===== src/rtl/lieat_ifu_ifetch_rsp_pkg.sv =====
// ============================================================================
//  Module      : lieat_ifu_ifetch_rsp_pkg
//  Description : Shared width define, FSM state encodings and bus response
//                constants for the IFU fetch-response stage.
//  Revision    : 1.0 - initial release
// ============================================================================
`default_nettype none

`ifndef XLEN
`define XLEN 32
`endif

package lieat_ifu_ifetch_rsp_pkg;

    typedef enum logic [1:0] {
        IFR_IDLE = 2'd0,
        IFR_AR   = 2'd1,
        IFR_R    = 2'd2,
        IFR_OUT  = 2'd3
    } ifr_state_e;

    localparam logic [1:0] RESP_OKAY = 2'b00;

    // Instructions are 32-bit only, so any nonzero low PC bits are illegal.
    function automatic logic pc_misaligned(input logic [1:0] pc_lo);
        return (pc_lo != 2'b00);
    endfunction

endpackage

`default_nettype wire


===== src/rtl/lieat_general_dfflr.sv =====
// ============================================================================
//  Module      : lieat_general_dfflr
//  Description : Generic load-enabled flop with synchronous active-high reset
//                to zero.
//  Revision    : 1.0 - initial release
// ============================================================================
`default_nettype none

module lieat_general_dfflr #(
    parameter int DW = 32
) (
    input  logic          clk,
    input  logic          rst,
    input  logic          i_lden,
    input  logic [DW-1:0] i_dnxt,
    output logic [DW-1:0] o_qout
);

    logic [DW-1:0] r_q;

    // Hold value unless load is requested; reset clears to zero.
    always_ff @(posedge clk) begin
        if (rst) begin
            r_q <= '0;
        end else if (i_lden) begin
            r_q <= i_dnxt;
        end
    end

    assign o_qout = r_q;

endmodule

`default_nettype wire


===== src/rtl/lieat_ifu_rsp_pend.sv =====
// ============================================================================
//  Module      : lieat_ifu_rsp_pend
//  Description : One-entry pending-flush register. Holds the flush PC that
//                must be fetched once the in-flight (dropped) beat retires.
//                Set overwrites any earlier entry; set wins over clear.
//  Revision    : 1.0 - initial release
// ============================================================================
`default_nettype none

module lieat_ifu_rsp_pend #(
    parameter int ADDR_W = 32
) (
    input  logic              clk,
    input  logic              rst,
    input  logic              i_set,
    input  logic [ADDR_W-1:0] i_set_pc,
    input  logic              i_clr,
    output logic              o_valid,
    output logic [ADDR_W-1:0] o_pc
);

    logic w_valid_ld;

    assign w_valid_ld = i_set | i_clr;

    lieat_general_dfflr #(.DW(1)) u_valid (
        .clk    (clk),
        .rst    (rst),
        .i_lden (w_valid_ld),
        .i_dnxt (i_set),
        .o_qout (o_valid)
    );

    lieat_general_dfflr #(.DW(ADDR_W)) u_pc (
        .clk    (clk),
        .rst    (rst),
        .i_lden (i_set),
        .i_dnxt (i_set_pc),
        .o_qout (o_pc)
    );

endmodule

`default_nettype wire


===== src/rtl/lieat_ifu_ifetch_rsp.sv =====
// ============================================================================
//  Module      : lieat_ifu_ifetch_rsp
//  Description : IFU fetch-response stage. Accepts one fetch PC per
//                handshake, issues a single-beat AR/R read, and returns the
//                instruction word and PC to the IDU. Flushes during an open
//                bus transaction mark the beat for dropping and queue the
//                flush PC in a one-entry pending register.
//                Optional: LIEAT_IFU_MISALIGN_CHK_EN - misaligned PCs bypass
//                the bus and return an error response directly.
//  Revision    : 1.0 - initial release
// ============================================================================
`default_nettype none

module lieat_ifu_ifetch_rsp
    import lieat_ifu_ifetch_rsp_pkg::*;
#(
    parameter int ADDR_W = `XLEN,
    parameter int DATA_W = 32
) (
    input  logic              clock,
    input  logic              reset,
    input  logic              req_i_valid,
    input  logic [ADDR_W-1:0] req_i_pc,
    output logic              req_i_ready,
    input  logic              req_i_flush,
    output logic              bus_arvalid,
    output logic [ADDR_W-1:0] bus_araddr,
    input  logic              bus_arready,
    input  logic              bus_rvalid,
    input  logic [DATA_W-1:0] bus_rdata,
    input  logic [1:0]        bus_rresp,
    output logic              bus_rready,
    output logic              rsp_o_valid,
    input  logic              rsp_o_ready,
    output logic [ADDR_W-1:0] rsp_o_pc,
    output logic [DATA_W-1:0] rsp_o_instr,
    output logic              rsp_o_err,
    output logic              rsp_o_ifsh
);

    ifr_state_e        r_state;
    ifr_state_e        w_state_nxt;
    logic [ADDR_W-1:0] r_pc;
    logic [DATA_W-1:0] r_instr;
    logic              r_err;
    logic              r_drop;

    logic              w_drop_nxt;
    logic              w_data_ld;
    logic [DATA_W-1:0] w_instr_nxt;
    logic              w_err_nxt;
    logic              w_launch;
    logic [ADDR_W-1:0] w_launch_pc;
    logic              w_launch_mis;
    logic              w_pc_ld;
    logic              w_pend_set;
    logic              w_pend_clr;
    logic              w_pend_valid;
    logic [ADDR_W-1:0] w_pend_pc;

    lieat_ifu_rsp_pend #(.ADDR_W(ADDR_W)) u_pend (
        .clk      (clock),
        .rst      (reset),
        .i_set    (w_pend_set),
        .i_set_pc (req_i_pc),
        .i_clr    (w_pend_clr),
        .o_valid  (w_pend_valid),
        .o_pc     (w_pend_pc)
    );

    // Flush forces acceptance anywhere; otherwise accept when idle or when
    // the held response is being consumed (zero-bubble refetch).
    assign req_i_ready = req_i_flush
                       | (r_state == IFR_IDLE)
                       | ((r_state == IFR_OUT) & rsp_o_ready);

    assign bus_arvalid = (r_state == IFR_AR);
    assign bus_araddr  = r_pc;
    assign bus_rready  = (r_state == IFR_R);

    // A flush kills the held response in the same cycle it arrives.
    assign rsp_o_valid = (r_state == IFR_OUT) & ~req_i_flush;
    assign rsp_o_ifsh  = rsp_o_valid & rsp_o_ready;
    assign rsp_o_pc    = r_pc;
    assign rsp_o_instr = r_instr;
    assign rsp_o_err   = r_err;

    // Next-state, drop/pending control and new-fetch launch decode.
    always_comb begin
        w_state_nxt  = r_state;
        w_drop_nxt   = r_drop;
        w_data_ld    = 1'b0;
        w_instr_nxt  = bus_rdata;
        w_err_nxt    = (bus_rresp != RESP_OKAY);
        w_launch     = 1'b0;
        w_launch_pc  = req_i_pc;
        w_launch_mis = 1'b0;
        w_pc_ld      = 1'b0;
        w_pend_set   = 1'b0;
        w_pend_clr   = 1'b0;

        case (r_state)
            IFR_IDLE: begin
                if (req_i_valid | req_i_flush) begin
                    w_launch = 1'b1;
                end
            end
            IFR_AR: begin
                // Address phase must complete even when flushed.
                if (req_i_flush) begin
                    w_drop_nxt = 1'b1;
                    w_pend_set = 1'b1;
                end
                if (bus_arready) begin
                    w_state_nxt = IFR_R;
                end
            end
            IFR_R: begin
                if (bus_rvalid) begin
                    if (req_i_flush) begin
                        // Beat dies with the flush; fetch the flush PC now.
                        w_drop_nxt = 1'b0;
                        w_pend_clr = 1'b1;
                        w_launch   = 1'b1;
                    end else if (r_drop) begin
                        w_drop_nxt = 1'b0;
                        if (w_pend_valid) begin
                            w_pend_clr  = 1'b1;
                            w_launch    = 1'b1;
                            w_launch_pc = w_pend_pc;
                        end else begin
                            w_state_nxt = IFR_IDLE;
                        end
                    end else begin
                        w_data_ld   = 1'b1;
                        w_state_nxt = IFR_OUT;
                    end
                end else if (req_i_flush) begin
                    w_drop_nxt = 1'b1;
                    w_pend_set = 1'b1;
                end
            end
            IFR_OUT: begin
                if (req_i_flush) begin
                    w_launch = 1'b1;
                end else if (rsp_o_ready) begin
                    if (req_i_valid) begin
                        w_launch = 1'b1;
                    end else begin
                        w_state_nxt = IFR_IDLE;
                    end
                end
            end
            default: begin
                w_state_nxt = IFR_IDLE;
            end
        endcase

`ifdef LIEAT_IFU_MISALIGN_CHK_EN
        w_launch_mis = pc_misaligned(w_launch_pc[1:0]);
`else
        w_launch_mis = 1'b0;
`endif

        // Common launch: latch the PC, then either go to the bus or return
        // an error response directly for a misaligned PC.
        if (w_launch) begin
            w_pc_ld = 1'b1;
            if (w_launch_mis) begin
                w_data_ld   = 1'b1;
                w_instr_nxt = '0;
                w_err_nxt   = 1'b1;
                w_state_nxt = IFR_OUT;
            end else begin
                w_state_nxt = IFR_AR;
            end
        end
    end

    // State, PC, response data and drop flag registers.
    always_ff @(posedge clock) begin
        if (reset) begin
            r_state <= IFR_IDLE;
            r_pc    <= '0;
            r_instr <= '0;
            r_err   <= 1'b0;
            r_drop  <= 1'b0;
        end else begin
            r_state <= w_state_nxt;
            r_drop  <= w_drop_nxt;
            if (w_pc_ld) begin
                r_pc <= w_launch_pc;
            end
            if (w_data_ld) begin
                r_instr <= w_instr_nxt;
                r_err   <= w_err_nxt;
            end
        end
    end

endmodule

`default_nettype wire


===== config.mk =====
export PLATFORM = asap7
export DESIGN_NAME = lieat_ifu_ifetch_rsp
export DESIGN_NICKNAME = d
export VERILOG_FILES = /design/src/rtl/lieat_ifu_ifetch_rsp_pkg.sv /design/src/rtl/lieat_general_dfflr.sv /design/src/rtl/lieat_ifu_rsp_pend.sv /design/src/rtl/lieat_ifu_ifetch_rsp.sv
export SDC_FILE = /design/constraint.sdc
export NUM_CORES = 1
export LEC_CHECK = 0
export ABC_AREA = 0
export BUFFER_PORTS_ARGS = -buffer_cell BUFx2_ASAP7_75t_R
export CAP_MARGIN = 20
export CORE_ASPECT_RATIO = 0.75
export CORE_MARGIN = 1
export CORE_UTILIZATION = 48
export CORNER = WC
export DETAILED_ROUTE_END_ITERATION = 8
export PLACE_DENSITY_LB_ADDON = 0.05
export SYNTH_ARGS = -nofsm -noshare
export SYNTH_HDL_FRONTEND = slang
export SYNTH_SLANG_ARGS = --single-unit

===== constraint.sdc =====
# times in ps, capacitances in fF
create_clock -name clock -period 390 [get_ports clock]
set_clock_uncertainty 15 [all_clocks]
set_input_delay 39 -clock clock [delete_from_list [all_inputs] [get_ports clock]]
set_output_delay 39 -clock clock [all_outputs]
set_load 3 [all_outputs]

# Word-level counts from Yosys, hierarchy flattened
# Index checks and enable logic that the tools add are counted.
[classes]
n_eq_ne = 17
muxes = 36
bitwise_logic = 8
n_reduce_logical = 8
[op_table]
columns = ["op", "count"]
rows = [
  ["$mux W32", 5],
  ["$mux W1", 19],
  ["$mux W2", 8],
  ["$reduce_and A8 Y1", 2],
  ["$ne A3 B3 Y1 const B", 4],
  ["$ne A2 B2 Y1 const B", 5],
  ["$ne A3 B2 Y1 const B", 2],
  ["$pmux W2 S3", 1],
  ["$eq A2 B2 Y1 const B", 2],
  ["$ne A4 B4 Y1 const B", 1],
  ["$or A1 B1 Y1", 4],
  ["$pmux W1 S2", 2],
  ["$reduce_bool A2 Y1", 2],
  ["$reduce_bool A4 Y1", 1],
  ["$and A1 B1 Y1", 3],
  ["$ne A3 B1 Y1 const B", 1],
  ["$pmux W1 S3", 1],
  ["$reduce_bool A3 Y1", 1],
  ["$eq A2 B1 Y1 const B", 1],
  ["$logic_not A2 Y1", 1],
  ["$ne A2 B1 Y1 const B", 1],
  ["$reduce_or A2 Y1", 1],
  ["$not A1 Y1", 1],
]
[totals]
reg_bits = 101
output_inout_bits = 102
wordCells = 77

# Depth between registers and ports, before layout
# Gate-level depths: netlist of run 1.
[depth]
word_depth = 7
mapped_depth = 8
ltp_nobuf = 5

# By module
# Synthesis of run 1 repeated with hierarchy kept, for this count alone.
[hier_totals]
cells_unflattened = 681
hier_area_um2 = 80.350
[by_module_without_submodules]
columns = ["mod", "instances", "cells_each", "area_each_um2", "seq_area_each_um2"]
rows = [
  ["lieat_ifu_ifetch_rsp", 1, 504, 57.533, 19.829],
  ["lieat_general_dfflr at u_pend.u_pc", 1, 171, 22.016, 9.331],
  ["lieat_general_dfflr at u_pend.u_valid", 1, 5, 0.627, 0.292],
  ["lieat_ifu_rsp_pend", 1, 1, 0.175, 0.000],
]

# Least setup slack after synthesis of run 1
# No wires, ideal clock.
[synth_path]
path_type = "register to register"
start = "register r_state[0]"
end = "register u_pend.u_pc.r_q[1] (netlist: u_pend.u_pc.o_qout[1])"
setup_time_ps = 27.6
arrival_time_ps = 365.0
path_slack_ps = -17.5
stages_incl_launch_ff = 8
n_path_buf = 3
path_cell_list = "DFFHQNx1 > BUFx6f > INVx1 > AND2x4 > OAI21x1 > BUFx2 > OA211x2 > BUFx2"
[synth_between]
elab_chain_len = 2
[synth_lines]
columns = ["element", "line_no", "rtl"]
rows = [
  ["start, declared", "lieat_ifu_ifetch_rsp.sv:41", "ifr_state_e r_state;"],
  ["start signal, assigned", "lieat_ifu_ifetch_rsp.sv:189", "r_state <= w_state_nxt;"],
  ["$eq A2 B1 Y1", "n/a", ""],
  ["named net bus_arvalid", "lieat_ifu_ifetch_rsp.sv:26", "output logic bus_arvalid,"],
  ["$pmux W1 S2", "lieat_ifu_ifetch_rsp.sv:102", "case (r_state)"],
  ["end signal, assigned", "lieat_general_dfflr.sv:26", "r_q <= i_dnxt;"],
  ["end, declared", "lieat_general_dfflr.sv:19", "logic [DW-1:0] r_q;"],
]
# The timed path passes the listed nets, and every way through them passes these cells.
# A chain may end at the register's enable or synchronous reset.

# Worst setup path in the final report of run 1
[layout_path]
start = "register r_state[1]"
end = "register r_pc[27] (netlist: bus_araddr[27])"
[layout_between]
elab_chain_len = 3
[layout_lines]
columns = ["element", "line_no", "rtl"]
rows = [
  ["$eq A2 B2 Y1 or $logic_not A2 Y1 (tied branches)", "lieat_ifu_ifetch_rsp.sv:102", ""],
  ["$pmux W1 S3", "lieat_ifu_ifetch_rsp.sv:102", ""],
  ["$mux W1", "lieat_ifu_ifetch_rsp.sv:167", "if (w_launch) begin"],
  ["end signal, assigned", "lieat_ifu_ifetch_rsp.sv:192", "r_pc <= w_launch_pc;"],
  ["end, declared", "lieat_ifu_ifetch_rsp.sv:43", "logic [ADDR_W-1:0] r_pc;"],
]
# Parallel ways exist; a longest one is shown, timed or not.

==> flow_summary.rst, run 1 <==
.. list-table::
   :header-rows: 1

   * - Metric
     - Value
   * - Worst slew slack as a fraction of its limit
     - 60.03%
   * - Insertion delay of the later-clocked pin in the worst-skew pair
     - 98 ps
   * - Avg Cell Area, Syn
     - between 0.1 and 0.15 µm²
   * - Power density over the cells
     - 7968 nW/µm²
   * - Number of register bits inferred by synthesis
     - 101
   * - Fraction of final layout cells with drive strength greater than 1
     - 66.40%
   * - Die boundary height
     - around 13 µm
   * - DPL Wire Length
     - 1081 µm
   * - First-pass GRT wire length
     - 2682 µm
   * - Final number of setup-violating endpoints
     - 69
   * - Number of buffers on the longest clock path
     - 2
   * - Global-route usage over all layers
     - 9.769%
   * - Number of nets in the synthesized netlist
     - 689
   * - Maximum level of the CTS H-tree
     - 3
   * - Initial Util
     - 49.29%
   * - Number of vias per cell
     - between 6 and 7
   * - Area of the mapped netlist
     - 74.55 µm²
   * - Number of cell rows
     - 39
   * - DRT Wirelength
     - 1765 µm
   * - Post-synthesis compound-gate area fraction
     - 26.05%
   * - WL per Instance
     - 1.870 µm
   * - Non-filler cells in the finished layout
     - 944
   * - Critical path type
     - flop to flop
   * - Synth-to-layout area growth
     - 34.46%
   * - Arithmetic-cell share of the synthesized area counting full adders, half adders and majority gates
     - 0%
   * - Synth cell types
     - 28
   * - Warnings, synthesis
     - 1
   * - M2 wire length
     - 667 µm
   * - Count of mapped cells out of synthesis
     - 616
   * - I/O pin total
     - 175
   * - Min setup slack post-route
     - -17.39 ps
   * - Hold WC Path Type
     - input port to flop
   * - F_max
     - between 2000 and 2500 MHz
   * - Least-Margin Pin Slew
     - 127.9 ps
   * - Main combinational cell family by area after synthesis
     - compound AO/OA/AOI/OAI gates
   * - Clock slew at reported path FFs
     - approximately 44 ps
   * - RR Endpoint
     - bus_araddr[27]
   * - Final Hold Vio Count
     - 0
   * - Maximum number of pins on one net before global-route repair
     - 38
   * - Core area
     - 151.3 µm²
   * - Worst-case register-to-register setup slack
     - -17 ps
   * - Seq/Total Area, Yosys
     - 39.51%
   * - GRT Residual Overflow
     - 0
   * - Area fraction in and, or, nand and nor cells after synthesis
     - 14.39%
   * - Die footprint
     - 209.7 µm²
   * - Failing checks
     - setup timing
   * - Kind of end point of the critical path
     - flop
   * - Outcome
     - complete, but fails checks
   * - Worst Hold Path EP
     - r_drop
   * - Summed negative setup slack over all endpoints
     - -846.4 ps
   * - CTS root buffer
     - BUFx4_ASAP7_75t_R
   * - Overall via count from detail_route
     - 6087
   * - Critical path arrival
     - 470 ps
   * - Launching point of the worst reg2reg path
     - r_state[1]
   * - TritonCTS clock tree
     - done
   * - Layout Nets
     - 934
   * - Worst supply voltage drop on vdd
     - approximately 3.0 mV
   * - Source of the worst hold timing path
     - bus_rvalid
   * - Total instance count after detailed placement
     - 764
   * - Diode count
     - 0
   * - First DRT Iteration DRCs
     - 89
   * - Final Max Slew Viols
     - 0
   * - Placer congestion estimate
     - 0.5488
   * - Hold path cells
     - 4
   * - Max FO, Critical Path
     - 8
   * - Slowest cell on the critical path
     - DFFHQNx1_ASAP7_75t_R
   * - Final period utilization
     - 104.5%
   * - Required time worst endpoint
     - 453 ps
   * - Highest cell delay on the worst timing path
     - 89 ps
   * - Sinks on the clock net
     - slightly above 100
   * - Post-synthesis xor/xnor area fraction
     - 0%
   * - CP startpoint kind
     - flop
   * - Setup repair after global routing missed its margin
     - yes
   * - Commonest register cell after synthesis
     - DFFHQNx1_ASAP7_75t_R
   * - Number of global-route vias before repair
     - 5857
   * - Die X
     - 16.39 µm
   * - M3 WL post-DR
     - ~800 µm
   * - Routed M4 length
     - 204 µm
   * - Async set-reset flop share out of synthesis
     - 0%
   * - Inserted Clock Buffers
     - 9
   * - Number of port buffers
     - 174
   * - FF-to-FF path depth
     - 9
   * - DRT antenna net count
     - 0
   * - DR DRC count
     - 0
   * - Final worst path period need
     - about 400 ps
   * - Max-cap violations
     - 0
   * - Worst-path cell chain
     - BUFx3 > INVx8 > AO21x1 > BUFx3 > AOI22x1 > BUFx6f > BUFx6f > AND2x4 > OA21x2
   * - Detailed Routing Iterations Pass 1
     - 4
   * - Leakage dissipation
     - between 1.5 and 2 µW
## critical path: cells and delay by family (launching register included)
kind            cells  cell delay [ps]
simple gates        1               28
buf+inv             5              156
compound gates      3               97
flops               1               89
## cell usage after synthesis, types with 3 or more instances
master | number | area share, %
AND2x2_ASAP7_75t_R | 34 | 4.0
INVx1_ASAP7_75t_R | 73 | 4.3
AO21x1_ASAP7_75t_R | 40 | 4.7
BUFx2_ASAP7_75t_R | 97 | 9.5
OA211x2_ASAP7_75t_R | 98 | 15
BUFx6f_ASAP7_75t_R | 10 | 2.0
AND3x1_ASAP7_75t_R | 6 | 0.70
OA21x2_ASAP7_75t_R | 34 | 4.7
NAND2x1_ASAP7_75t_R | 66 | 7.7
BUFx3_ASAP7_75t_R | 30 | 3.5
OR3x1_ASAP7_75t_R | 3 | 0.35
NOR2x1_ASAP7_75t_R | 4 | 0.47
DFFHQNx1_ASAP7_75t_R | 101 | 40
BUFx4f_ASAP7_75t_R | 3 | 0.47
## registers in the layout (all words and copies together), names as in the netlist
name	flops
r_state	2
u_pend.u_pc.o_qout	32
r_drop	1
bus_araddr	32
u_pend.u_valid.o_qout	1
rsp_o_instr	32
rsp_o_err	1
## cells by family after synthesis
group,after synthesis
AO/OA/AOI/OAI,180
buffers and inverters,215
flip-flops,101
AND/OR/NAND/NOR,120
## power breakdown
| part | switching [µW] | internal (µW) |
|---|---|---|
| logic | 136 | 168 |
| registers | 15.9 | 292 |
| clock network | 81.3 | 105 |
## placed cells by master, fill, tap and decap left out, types with 11 or more instances in the layout
cell	count
BUFx2_ASAP7_75t_R	319
DFFHQNx1_ASAP7_75t_R	100
OA211x2_ASAP7_75t_R	98
INVx1_ASAP7_75t_R	71
NAND2x1_ASAP7_75t_R	63
AO21x1_ASAP7_75t_R	40
OA21x2_ASAP7_75t_R	34
BUFx6f_ASAP7_75t_R	30
AND2x2_ASAP7_75t_R	26
BUFx4_ASAP7_75t_R	12
BUFx3_ASAP7_75t_R	11
## how the worst max path moves through the flow
stage	to	cells after the start	start	slack, ps
after floorplan	u_pend.u_pc.o_qout[10]	8	r_state[1]	-14
after global placement	u_pend.u_pc.o_qout[6]	6	r_state[1]	-16
after detailed placement	u_pend.u_pc.o_qout[6]	6	r_state[1]	-21
after CTS	req_i_ready	5	r_state[0]	-17
after global routing	req_i_ready	5	r_state[0]	-32
final	bus_araddr[27]	9	r_state[1]	-17
## through the flow
stage          utilization [%]  hold slack, ps  area, µm²  power (µW)  worst slack [ps]
3_3_place_gp             53.96           79.48      81.62       555.0            -16.21
2_1_floorplan                -           38.79      75.06       529.8            -13.89
4_1_cts                  63.46          0.1173      95.98       761.4            -17.03
6_report                 66.27           8.558      100.2       798.7            -17.39
5_1_grt                  66.27           5.447      100.2       822.3            -32.21
3_5_place_dp             53.96           78.24      81.62       555.7            -21.01
## per-layer routing
metal | up-vias | GRT usage (%) | part of all wire [%]
M2 | 3127 | 22.36 | 38
M3 | 421 | 18.12 | 45
M7 | - | 0 | 0
M1 | 2424 | - | -
M6 | 0 | 0 | 0
M4 | 115 | 4.237 | 12
M5 | 0 | 3.479 | 5.4
## cell type report
| cell class | instances | area [µm²] |
|---|---|---|
| Fill cell | 814 | 51.02 |
| Timing Repair Buffer | 375 | 31.36 |
| Inverter | 74 | 3.383 |
| Multi-Input combinational cell | 300 | 31.10 |
| Sequential cell | 101 | 29.47 |
| Tap cell | 78 | 2.274 |
| Clock inverter | 2 | 0.1458 |
| Clock buffer | 14 | 2.508 |
## what timing repair did
item | 4_1_cts | 5_1_grt
setup buffers | 6 | 7
hold buffers | 133 | 1
pin swaps | 27 | 21
gates cloned | 6 | 12
gates resized for setup | 40 | 62
setup endpoints to repair | 99 | 102
hold endpoints to repair | 67 | 1
Note: power is estimated with default switching activity, not from simulation.
==> inputs of run 2 (changes only) <==
Settings changed: CORE_UTILIZATION 48 to 57.
Clock period 390 ps to 530 ps, I/O delays scaled along.
==> run 2 against run 1 <==
Against the previous run: the run now ends clean; clock power shrank 38%; register-to-register slack better by 46 ps; sequential cell count did not move; utilization is 0.86 points higher; worst hold slack got worse by 1.8 ps; setup slack improved by 46 ps; final area fell by 14%; routed wire length decreased by 16%.
==> flow_summary.rst, run 2 (synthesis results as in run 1) <==
.. list-table::
   :header-rows: 1

   * - Metric
     - Value
   * - Number of buffers on the longest clock path
     - 2 (unchanged)
   * - Number of cell rows
     - 36 (-7.7%)
   * - Outcome
     - finished clean
   * - Launching point of the worst reg2reg path
     - r_state[0]
   * - Layout Nets
     - 813 (-13%)
   * - DRT antenna net count
     - 0 (unchanged)
   * - Worst-path cell chain
     - BUFx2 > INVx1 > AND2x4 > OAI21x1 > BUFx6f > OA211x2
   * - Worst supply voltage drop on vdd
     - 1.835 mV (-38%)
   * - Clock share of power
     - 22.4% (-0.9 points)
   * - Insertion delay of the later-clocked pin in the worst-skew pair
     - 98 ps (about the same)
   * - Die boundary height
     - 11.90 µm (-6.9%)
   * - Global-route usage over all layers
     - 9.892% (+0.12 points)
   * - Fraction of final layout cells with drive strength greater than 1
     - 59.87% (-6.5 points)
   * - Source of the worst hold timing path
     - reset
   * - Required time worst endpoint
     - 590 ps (+137 ps)
   * - Critical path arrival
     - 561 ps (+91 ps)
   * - Worst Hold Path EP
     - u_pend.u_valid.o_qout
   * - Overall via count from detail_route
     - 5448 (-10%)
   * - Hold WC Path Type
     - input port to flop
   * - Slowest cell on the critical path
     - DFFHQNx1_ASAP7_75t_R
   * - Quantity of gates resized following cts
     - 0 (-100%)
   * - Synth-to-layout area growth
     - 15.33%
   * - F_max
     - 1996 MHz (-19%)
   * - Fraction of power consumed by combinational cells
     - 33.1% (-5.0 points)
   * - Sinks on the clock net
     - 101 (unchanged)
   * - Clock slew at reported path FFs
     - 42 ps (-2 ps)
   * - Number of vias per cell
     - 6.668 (+3.4%)
   * - Sequential power share
     - 44.4% (+5.9 points)
   * - FF-to-FF path depth
     - 6 (-3)
   * - Switching share of power
     - 30.47% (+1.3 points)
   * - Worst slew slack as a fraction of its limit
     - 38.99% (-21 points)
   * - First-pass GRT wire length
     - 2334 µm (-13%)
   * - Placer congestion estimate
     - 0.5382 (-1.9%)
   * - Total instance count after detailed placement
     - 733 (-4.1%)
   * - Die footprint
     - 181.0 µm² (-14%)
   * - Leakage dissipation
     - 1.191 µW (-21%)
   * - Least-Margin Pin Slew
     - 195.2 ps (+67.31 ps)
   * - Inserted Clock Buffers
     - 9 (unchanged)
   * - Initial Util
     - 58.21% (+8.9 points)
   * - Final worst path period need
     - 501.1 ps (+93.71 ps)
   * - DRT Wirelength
     - 1480 µm (-16%)
   * - Most frequent cells in the layout
     - BUFx2_ASAP7_75t_R, DFFHQNx1_ASAP7_75t_R, OA211x2_ASAP7_75t_R
   * - Number of global-route vias before repair
     - 5255 (-10%)
   * - Core area
     - 128.1 µm² (-15%)
   * - GRT Residual Overflow
     - 0 (unchanged)
   * - Highest cell delay on the worst timing path
     - 137 ps (+48 ps)
   * - Max FO, Critical Path
     - 64 (+56)
   * - Summed negative setup slack over all endpoints
     - 0 ps (+846.4 ps)
   * - Setup repair after global routing missed its margin
     - no
   * - Non-filler cells in the finished layout
     - 817 (-13%)
   * - Worst-case register-to-register setup slack
     - 29 ps (+46 ps)
   * - Number of port buffers
     - 174 (unchanged)
   * - Worst slack after detailed placement
     - 57.27 ps (+78.28 ps)
   * - Max-cap violations
     - 0 (unchanged)
   * - Detailed Routing Iterations Pass 1
     - 4 (unchanged)
   * - Switching power of the nets
     - 156.4 µW (-33%)
   * - Maximum level of the CTS H-tree
     - 3 (unchanged)
   * - WL per Instance
     - 1.812 µm (-3.1%)
   * - First DRT Iteration DRCs
     - 94 (+5.6%)
   * - I/O pin total
     - 175 (unchanged)
   * - DPL Wire Length
     - 1001 µm (-7.4%)
   * - Int Pwr
     - 355.6 µW (-37%)
   * - Final Max Slew Viols
     - 0 (unchanged)
   * - TritonCTS clock tree
     - done
   * - CP startpoint kind
     - flop
   * - Die X
     - 15.21 µm (-7.2%)
   * - Final period utilization
     - 94.55% (-9.9 points)
   * - DR DRC count
     - 0 (unchanged)
   * - Maximum number of pins on one net before global-route repair
     - 65 (+71%)
   * - RR Endpoint
     - u_pend.u_pc.o_qout[9]
   * - Critical path type
     - flop to flop
   * - Min setup slack post-route
     - 28.90 ps (+46.29 ps)
   * - Final number of setup-violating endpoints
     - 0 (-100%)
   * - Diode count
     - 0 (unchanged)
   * - CTS root buffer
     - BUFx4_ASAP7_75t_R
   * - Hold path cells
     - 4 (unchanged)
   * - Kind of end point of the critical path
     - flop
   * - Power density over the cells
     - 5969 nW/µm² (-25%)
   * - Most common cell after layout, fill and taps aside
     - BUFx2_ASAP7_75t_R
   * - Final Hold Vio Count
     - 0 (unchanged)
[run 2: what timing repair did]
| item | 4_1_cts | 5_1_grt |
|---|---|---|
| setup buffers | 0 | 0 |
| hold buffers | 67 | 1 |
| hold endpoints to repair | 67 | 1 |
[run 2: critical path: cells and delay by family (launching register included)]
family          cells  cell delay (ps)
simple gates        1               36
buf+inv             3              153
flops               1              137
compound gates      2               94
[run 2: worst max path at each step]
stage | slack [ps] | cells after the start | endpoint | from
after CTS | 51 | 6 | u_pend.u_pc.o_qout[3] | r_state[0]
after global routing | 26 | 6 | u_pend.u_pc.o_qout[3] | r_state[0]
final | 29 | 6 | u_pend.u_pc.o_qout[9] | r_state[0]
after global placement | 66 | 6 | u_pend.u_pc.o_qout[10] | r_state[0]
after detailed placement | 57 | 6 | u_pend.u_pc.o_qout[3] | r_state[0]
after floorplan | 122 | 7 | u_pend.u_pc.o_qout[1] | r_state[0]
[run 2: cell type report]
cell class | instances | area, µm²
sequential | 101 | 29.47
clock buffer | 13 | 1.881
inverter | 74 | 3.368
fill | 708 | 42.09
clock inverter | 3 | 0.2479
tap | 72 | 2.100
multi-input combinational | 300 | 30.15
timing repair buffer | 254 | 18.76
[run 2: layer usage]
layer	wire length (µm)	part of all wire (%)	GRT usage (%)	vias up
M1	-	-	-	2182
M2	552	37	21.06	2833
M3	664	45	18.67	316
M4	158	11	4.773	117
M5	105	7.1	4.252	0
M6	0	0	0	0
M7	0	0	0	-
[run 2: power by group through the flow]
| stage | clock, µW | combinational [µW] | sequential (µW) |
|---|---|---|---|
| 3_3_place_gp | 0 | 162 | 236 |
| 5_1_grt | 122 | 179 | 229 |
| 2_1_floorplan | 0 | 156 | 233 |
| 6_report | 115 | 170 | 228 |
| 3_5_place_dp | 0 | 164 | 236 |
| 4_1_cts | 117 | 171 | 228 |
[run 2: through the flow]
| step | hold WS (ps) | area (µm²) | util (%) | power [µW] |
|---|---|---|---|---|
| after global routing | 1.298 | 85.98 | 67.13 | 529.5 |
| after global placement | 92.86 | 78.89 | 61.60 | 397.8 |
| after detailed placement | 93.22 | 78.89 | 61.60 | 399.6 |
| final | 6.721 | 85.98 | 67.13 | 513.2 |
| after floorplan | 52.79 | 74.55 | - | 389.2 |
| after CTS | 1.797 | 85.91 | 67.08 | 515.8 |
==> inputs of run 3 (changes only) <==
Settings changed: CORE_UTILIZATION 57 to 53.
Clock period 530 ps to 540 ps, I/O delays scaled along.
==> run 3 against run 2 <==
Against the previous run: sequential share of layout area is 0.17 points higher; clock-buffer cell count is 2 higher; maximum frequency is 3.1% higher; worst hold slack better by 1.7 ps; global-route usage is 0.70 points lower; sequential power is 2% lower; non-clock buffer count is 3 lower; register-to-register slack better by 25 ps; highest routed layer unchanged; utilization is 4.4 points lower; critical path type unchanged.
==> flow_summary.rst, run 3 (synthesis results as in run 1) <==
.. list-table::
   :header-rows: 1

   * - Metric
     - Value
   * - Outcome
     - finished clean
   * - Number of buffers inserted by hold repair at cts
     - 65 (-3.0%)
   * - Synth-to-layout area growth
     - 14.77%
   * - CTS root buffer
     - BUFx4_ASAP7_75t_R
   * - Layout Nets
     - 810 (-0.37%)
   * - Fraction of final layout cells with drive strength greater than 1
     - 59.70% (-0.16 points)
   * - Final number of setup-violating endpoints
     - 0 (unchanged)
   * - Hold WC Path Type
     - input port to flop
   * - Overall via count from detail_route
     - 5399 (-0.90%)
   * - Diode count
     - 0 (unchanged)
   * - Total instance count after detailed placement
     - 735 (+0.27%)
   * - Worst slew slack as a fraction of its limit
     - 36.85% (-2.1 points)
   * - Die footprint
     - 192.6 µm² (+6.4%)
   * - Die X
     - 15.69 µm (+3.2%)
   * - Required time worst endpoint
     - 600 ps (+10 ps)
   * - Clock share of power
     - 21.0% (-1.4 points)
   * - Fraction of power consumed by combinational cells
     - 33.7% (+0.6 points)
   * - Maximum level of the CTS H-tree
     - 3 (unchanged)
   * - Detailed Routing Iterations Pass 1
     - 3 (-1)
   * - Final period utilization
     - 89.97% (-4.6 points)
   * - Global-route usage over all layers
     - 9.191% (-0.70 points)
   * - Final Hold Vio Count
     - 0 (unchanged)
   * - Power density over the cells
     - 5774 nW/µm² (-3.3%)
   * - Leakage dissipation
     - 1.181 µW (-0.84%)
   * - Routing usage on M4
     - 3.952% (-0.82 points)
   * - Critical path type
     - flop to flop
   * - Worst-case register-to-register setup slack
     - 54 ps (+25 ps)
   * - FF-to-FF path depth
     - 6 (unchanged)
   * - Number of global-route vias before repair
     - 5099 (-3.0%)
   * - RR Endpoint
     - u_pend.u_pc.o_qout[7]
   * - DRT antenna net count
     - 0 (unchanged)
   * - Least-Margin Pin Slew
     - 202.1 ps (+6.868 ps)
   * - Most common cell after layout, fill and taps aside
     - BUFx2_ASAP7_75t_R
   * - Final worst path period need
     - 485.8 ps (-15.28 ps)
   * - M3 Usage GRT
     - 17.13% (-1.5 points)
   * - Fillers
     - 775 (+9.5%)
   * - GRT Residual Overflow
     - 0 (unchanged)
   * - Worst Hold Path EP
     - r_drop
   * - Switching power of the nets
     - 151.1 µW (-3.4%)
   * - Number of port buffers
     - 174 (unchanged)
   * - Number of cell rows
     - 37 (+2.8%)
   * - Sequential power share
     - 45.3% (+0.9 points)
   * - Launching point of the worst reg2reg path
     - r_state[0]
   * - Maximum number of pins on one net before global-route repair
     - 65 (unchanged)
   * - DPL Wire Length
     - 1002 µm (+0.17%)
   * - Hold path cells
     - 4 (unchanged)
   * - Initial Util
     - 54.62% (-3.6 points)
   * - Worst supply voltage drop on vdd
     - 1.660 mV (-9.5%)
   * - Setup repair after global routing missed its margin
     - no
   * - Die boundary height
     - 12.27 µm (+3.1%)
   * - Clock slew at reported path FFs
     - 42 ps (about the same)
   * - Placer congestion estimate
     - 0.5293 (-1.7%)
   * - Sinks on the clock net
     - 101 (unchanged)
   * - Insertion delay of the later-clocked pin in the worst-skew pair
     - 96 ps (about the same)
   * - Most utilized layer in the global route result
     - M2
   * - Int Pwr
     - 341.7 µW (-3.9%)
   * - Final Max Slew Viols
     - 0 (unchanged)
   * - TritonCTS clock tree
     - done
   * - Worst-path cell chain
     - BUFx2 > AND3x1 > OAI21x1 > BUFx6f > NAND2x1 > OA211x2
   * - Max-cap violations
     - 0 (unchanged)
   * - DR DRC count
     - 0 (unchanged)
   * - Quantity of gates resized following cts
     - 0 (unchanged)
   * - Slowest cell on the critical path
     - DFFHQNx1_ASAP7_75t_R
   * - First DRT Iteration DRCs
     - 212 (+130%)
   * - Core area
     - 136.5 µm² (+6.6%)
   * - First-pass GRT wire length
     - 2327 µm (-0.30%)
   * - Non-filler cells in the finished layout
     - 816 (-0.12%)
   * - DRT Wirelength
     - 1473 µm (-0.47%)
   * - Switching share of power
     - 30.58% (+0.11 points)
   * - Highest cell delay on the worst timing path
     - 131 ps (-6 ps)
   * - F_max
     - 2058 MHz (+3.1%)
   * - M2 routing resource usage after global routing
     - 20.67% (-0.39 points)
   * - Number of buffers on the longest clock path
     - 2 (unchanged)
   * - Inserted Clock Buffers
     - 9 (unchanged)
   * - Source of the worst hold timing path
     - reset
   * - Critical path arrival
     - 546 ps (-15 ps)
   * - WL per Instance
     - 1.805 µm (-0.35%)
   * - CP startpoint kind
     - flop
   * - Kind of end point of the critical path
     - flop
   * - Number of setup buffers added after CTS
     - 0 (unchanged)
   * - I/O pin total
     - 175 (unchanged)
   * - Max FO, Critical Path
     - 64 (unchanged)
   * - Most frequent cells in the layout
     - BUFx2_ASAP7_75t_R, DFFHQNx1_ASAP7_75t_R, OA211x2_ASAP7_75t_R
   * - Number of vias per cell
     - 6.616 (-0.78%)
   * - Summed negative setup slack over all endpoints
     - 0 ps (unchanged)
[run 3: worst max path at each step]
stage,slack [ps],from,end
after floorplan,132,r_state[0],u_pend.u_pc.o_qout[1]
after global placement,88,req_i_flush,bus_araddr[4]
after detailed placement,82,r_state[0],u_pend.u_pc.o_qout[3]
after CTS,66,r_state[0],rsp_o_ifsh
after global routing,46,r_state[0],u_pend.u_pc.o_qout[4]
final,54,r_state[0],u_pend.u_pc.o_qout[7]
[run 3: stage by stage]
step / hold WS [ps] / area (µm²) / setup WS, ps / power (µW) / util [%]
floorplan: 53.79 / 74.55 / 132.5 / 382.0 / -
global placement: 94.58 / 78.92 / 88.50 / 390.8 / 57.83
detailed placement: 95.07 / 78.92 / 81.53 / 392.1 / 57.83
CTS: 2.160 / 85.56 / 65.74 / 497.0 / 62.69
global route: 3.258 / 85.56 / 45.93 / 510.6 / 62.69
finish: 8.419 / 85.56 / 54.18 / 494.0 / 62.69
[run 3: worst max-delay path, delay by kind of cell (launching register included)]
family	cells	cell delay, ps
DFF	1	131
buffers and inverters	2	124
and+or+nand+nor	2	92
AOI/OAI and AO/OA	2	66
[run 3: routing by layer]
metal	part of all wire, %	routed length (µm)
M5	6.0	89
M7	0	0
M4	9.8	145
M2	40	585
M6	0	0
M3	44	651
[run 3: area by class of cell]
type | instances | area [µm²] | area share [%]
sequential | 101 | 29.47 | 34.44
multi-input combinational | 300 | 30.15 | 35.24
tap | 74 | 2.158 | 2.522
inverter | 74 | 3.368 | 3.937
clock buffer | 15 | 1.793 | 2.096
timing repair buffer | 251 | 18.52 | 21.64
clock inverter | 1 | 0.1021 | 0.1193
[run 3: power by group through the flow]
stage          Combinational, µW  Clock (µW)  Sequential, µW
6_report                     167         104             224
5_1_grt                      175         111             225
4_1_cts                      168         106             224
3_5_place_dp                 161           0             231
3_3_place_gp                 160           0             231
2_1_floorplan                153           0             229
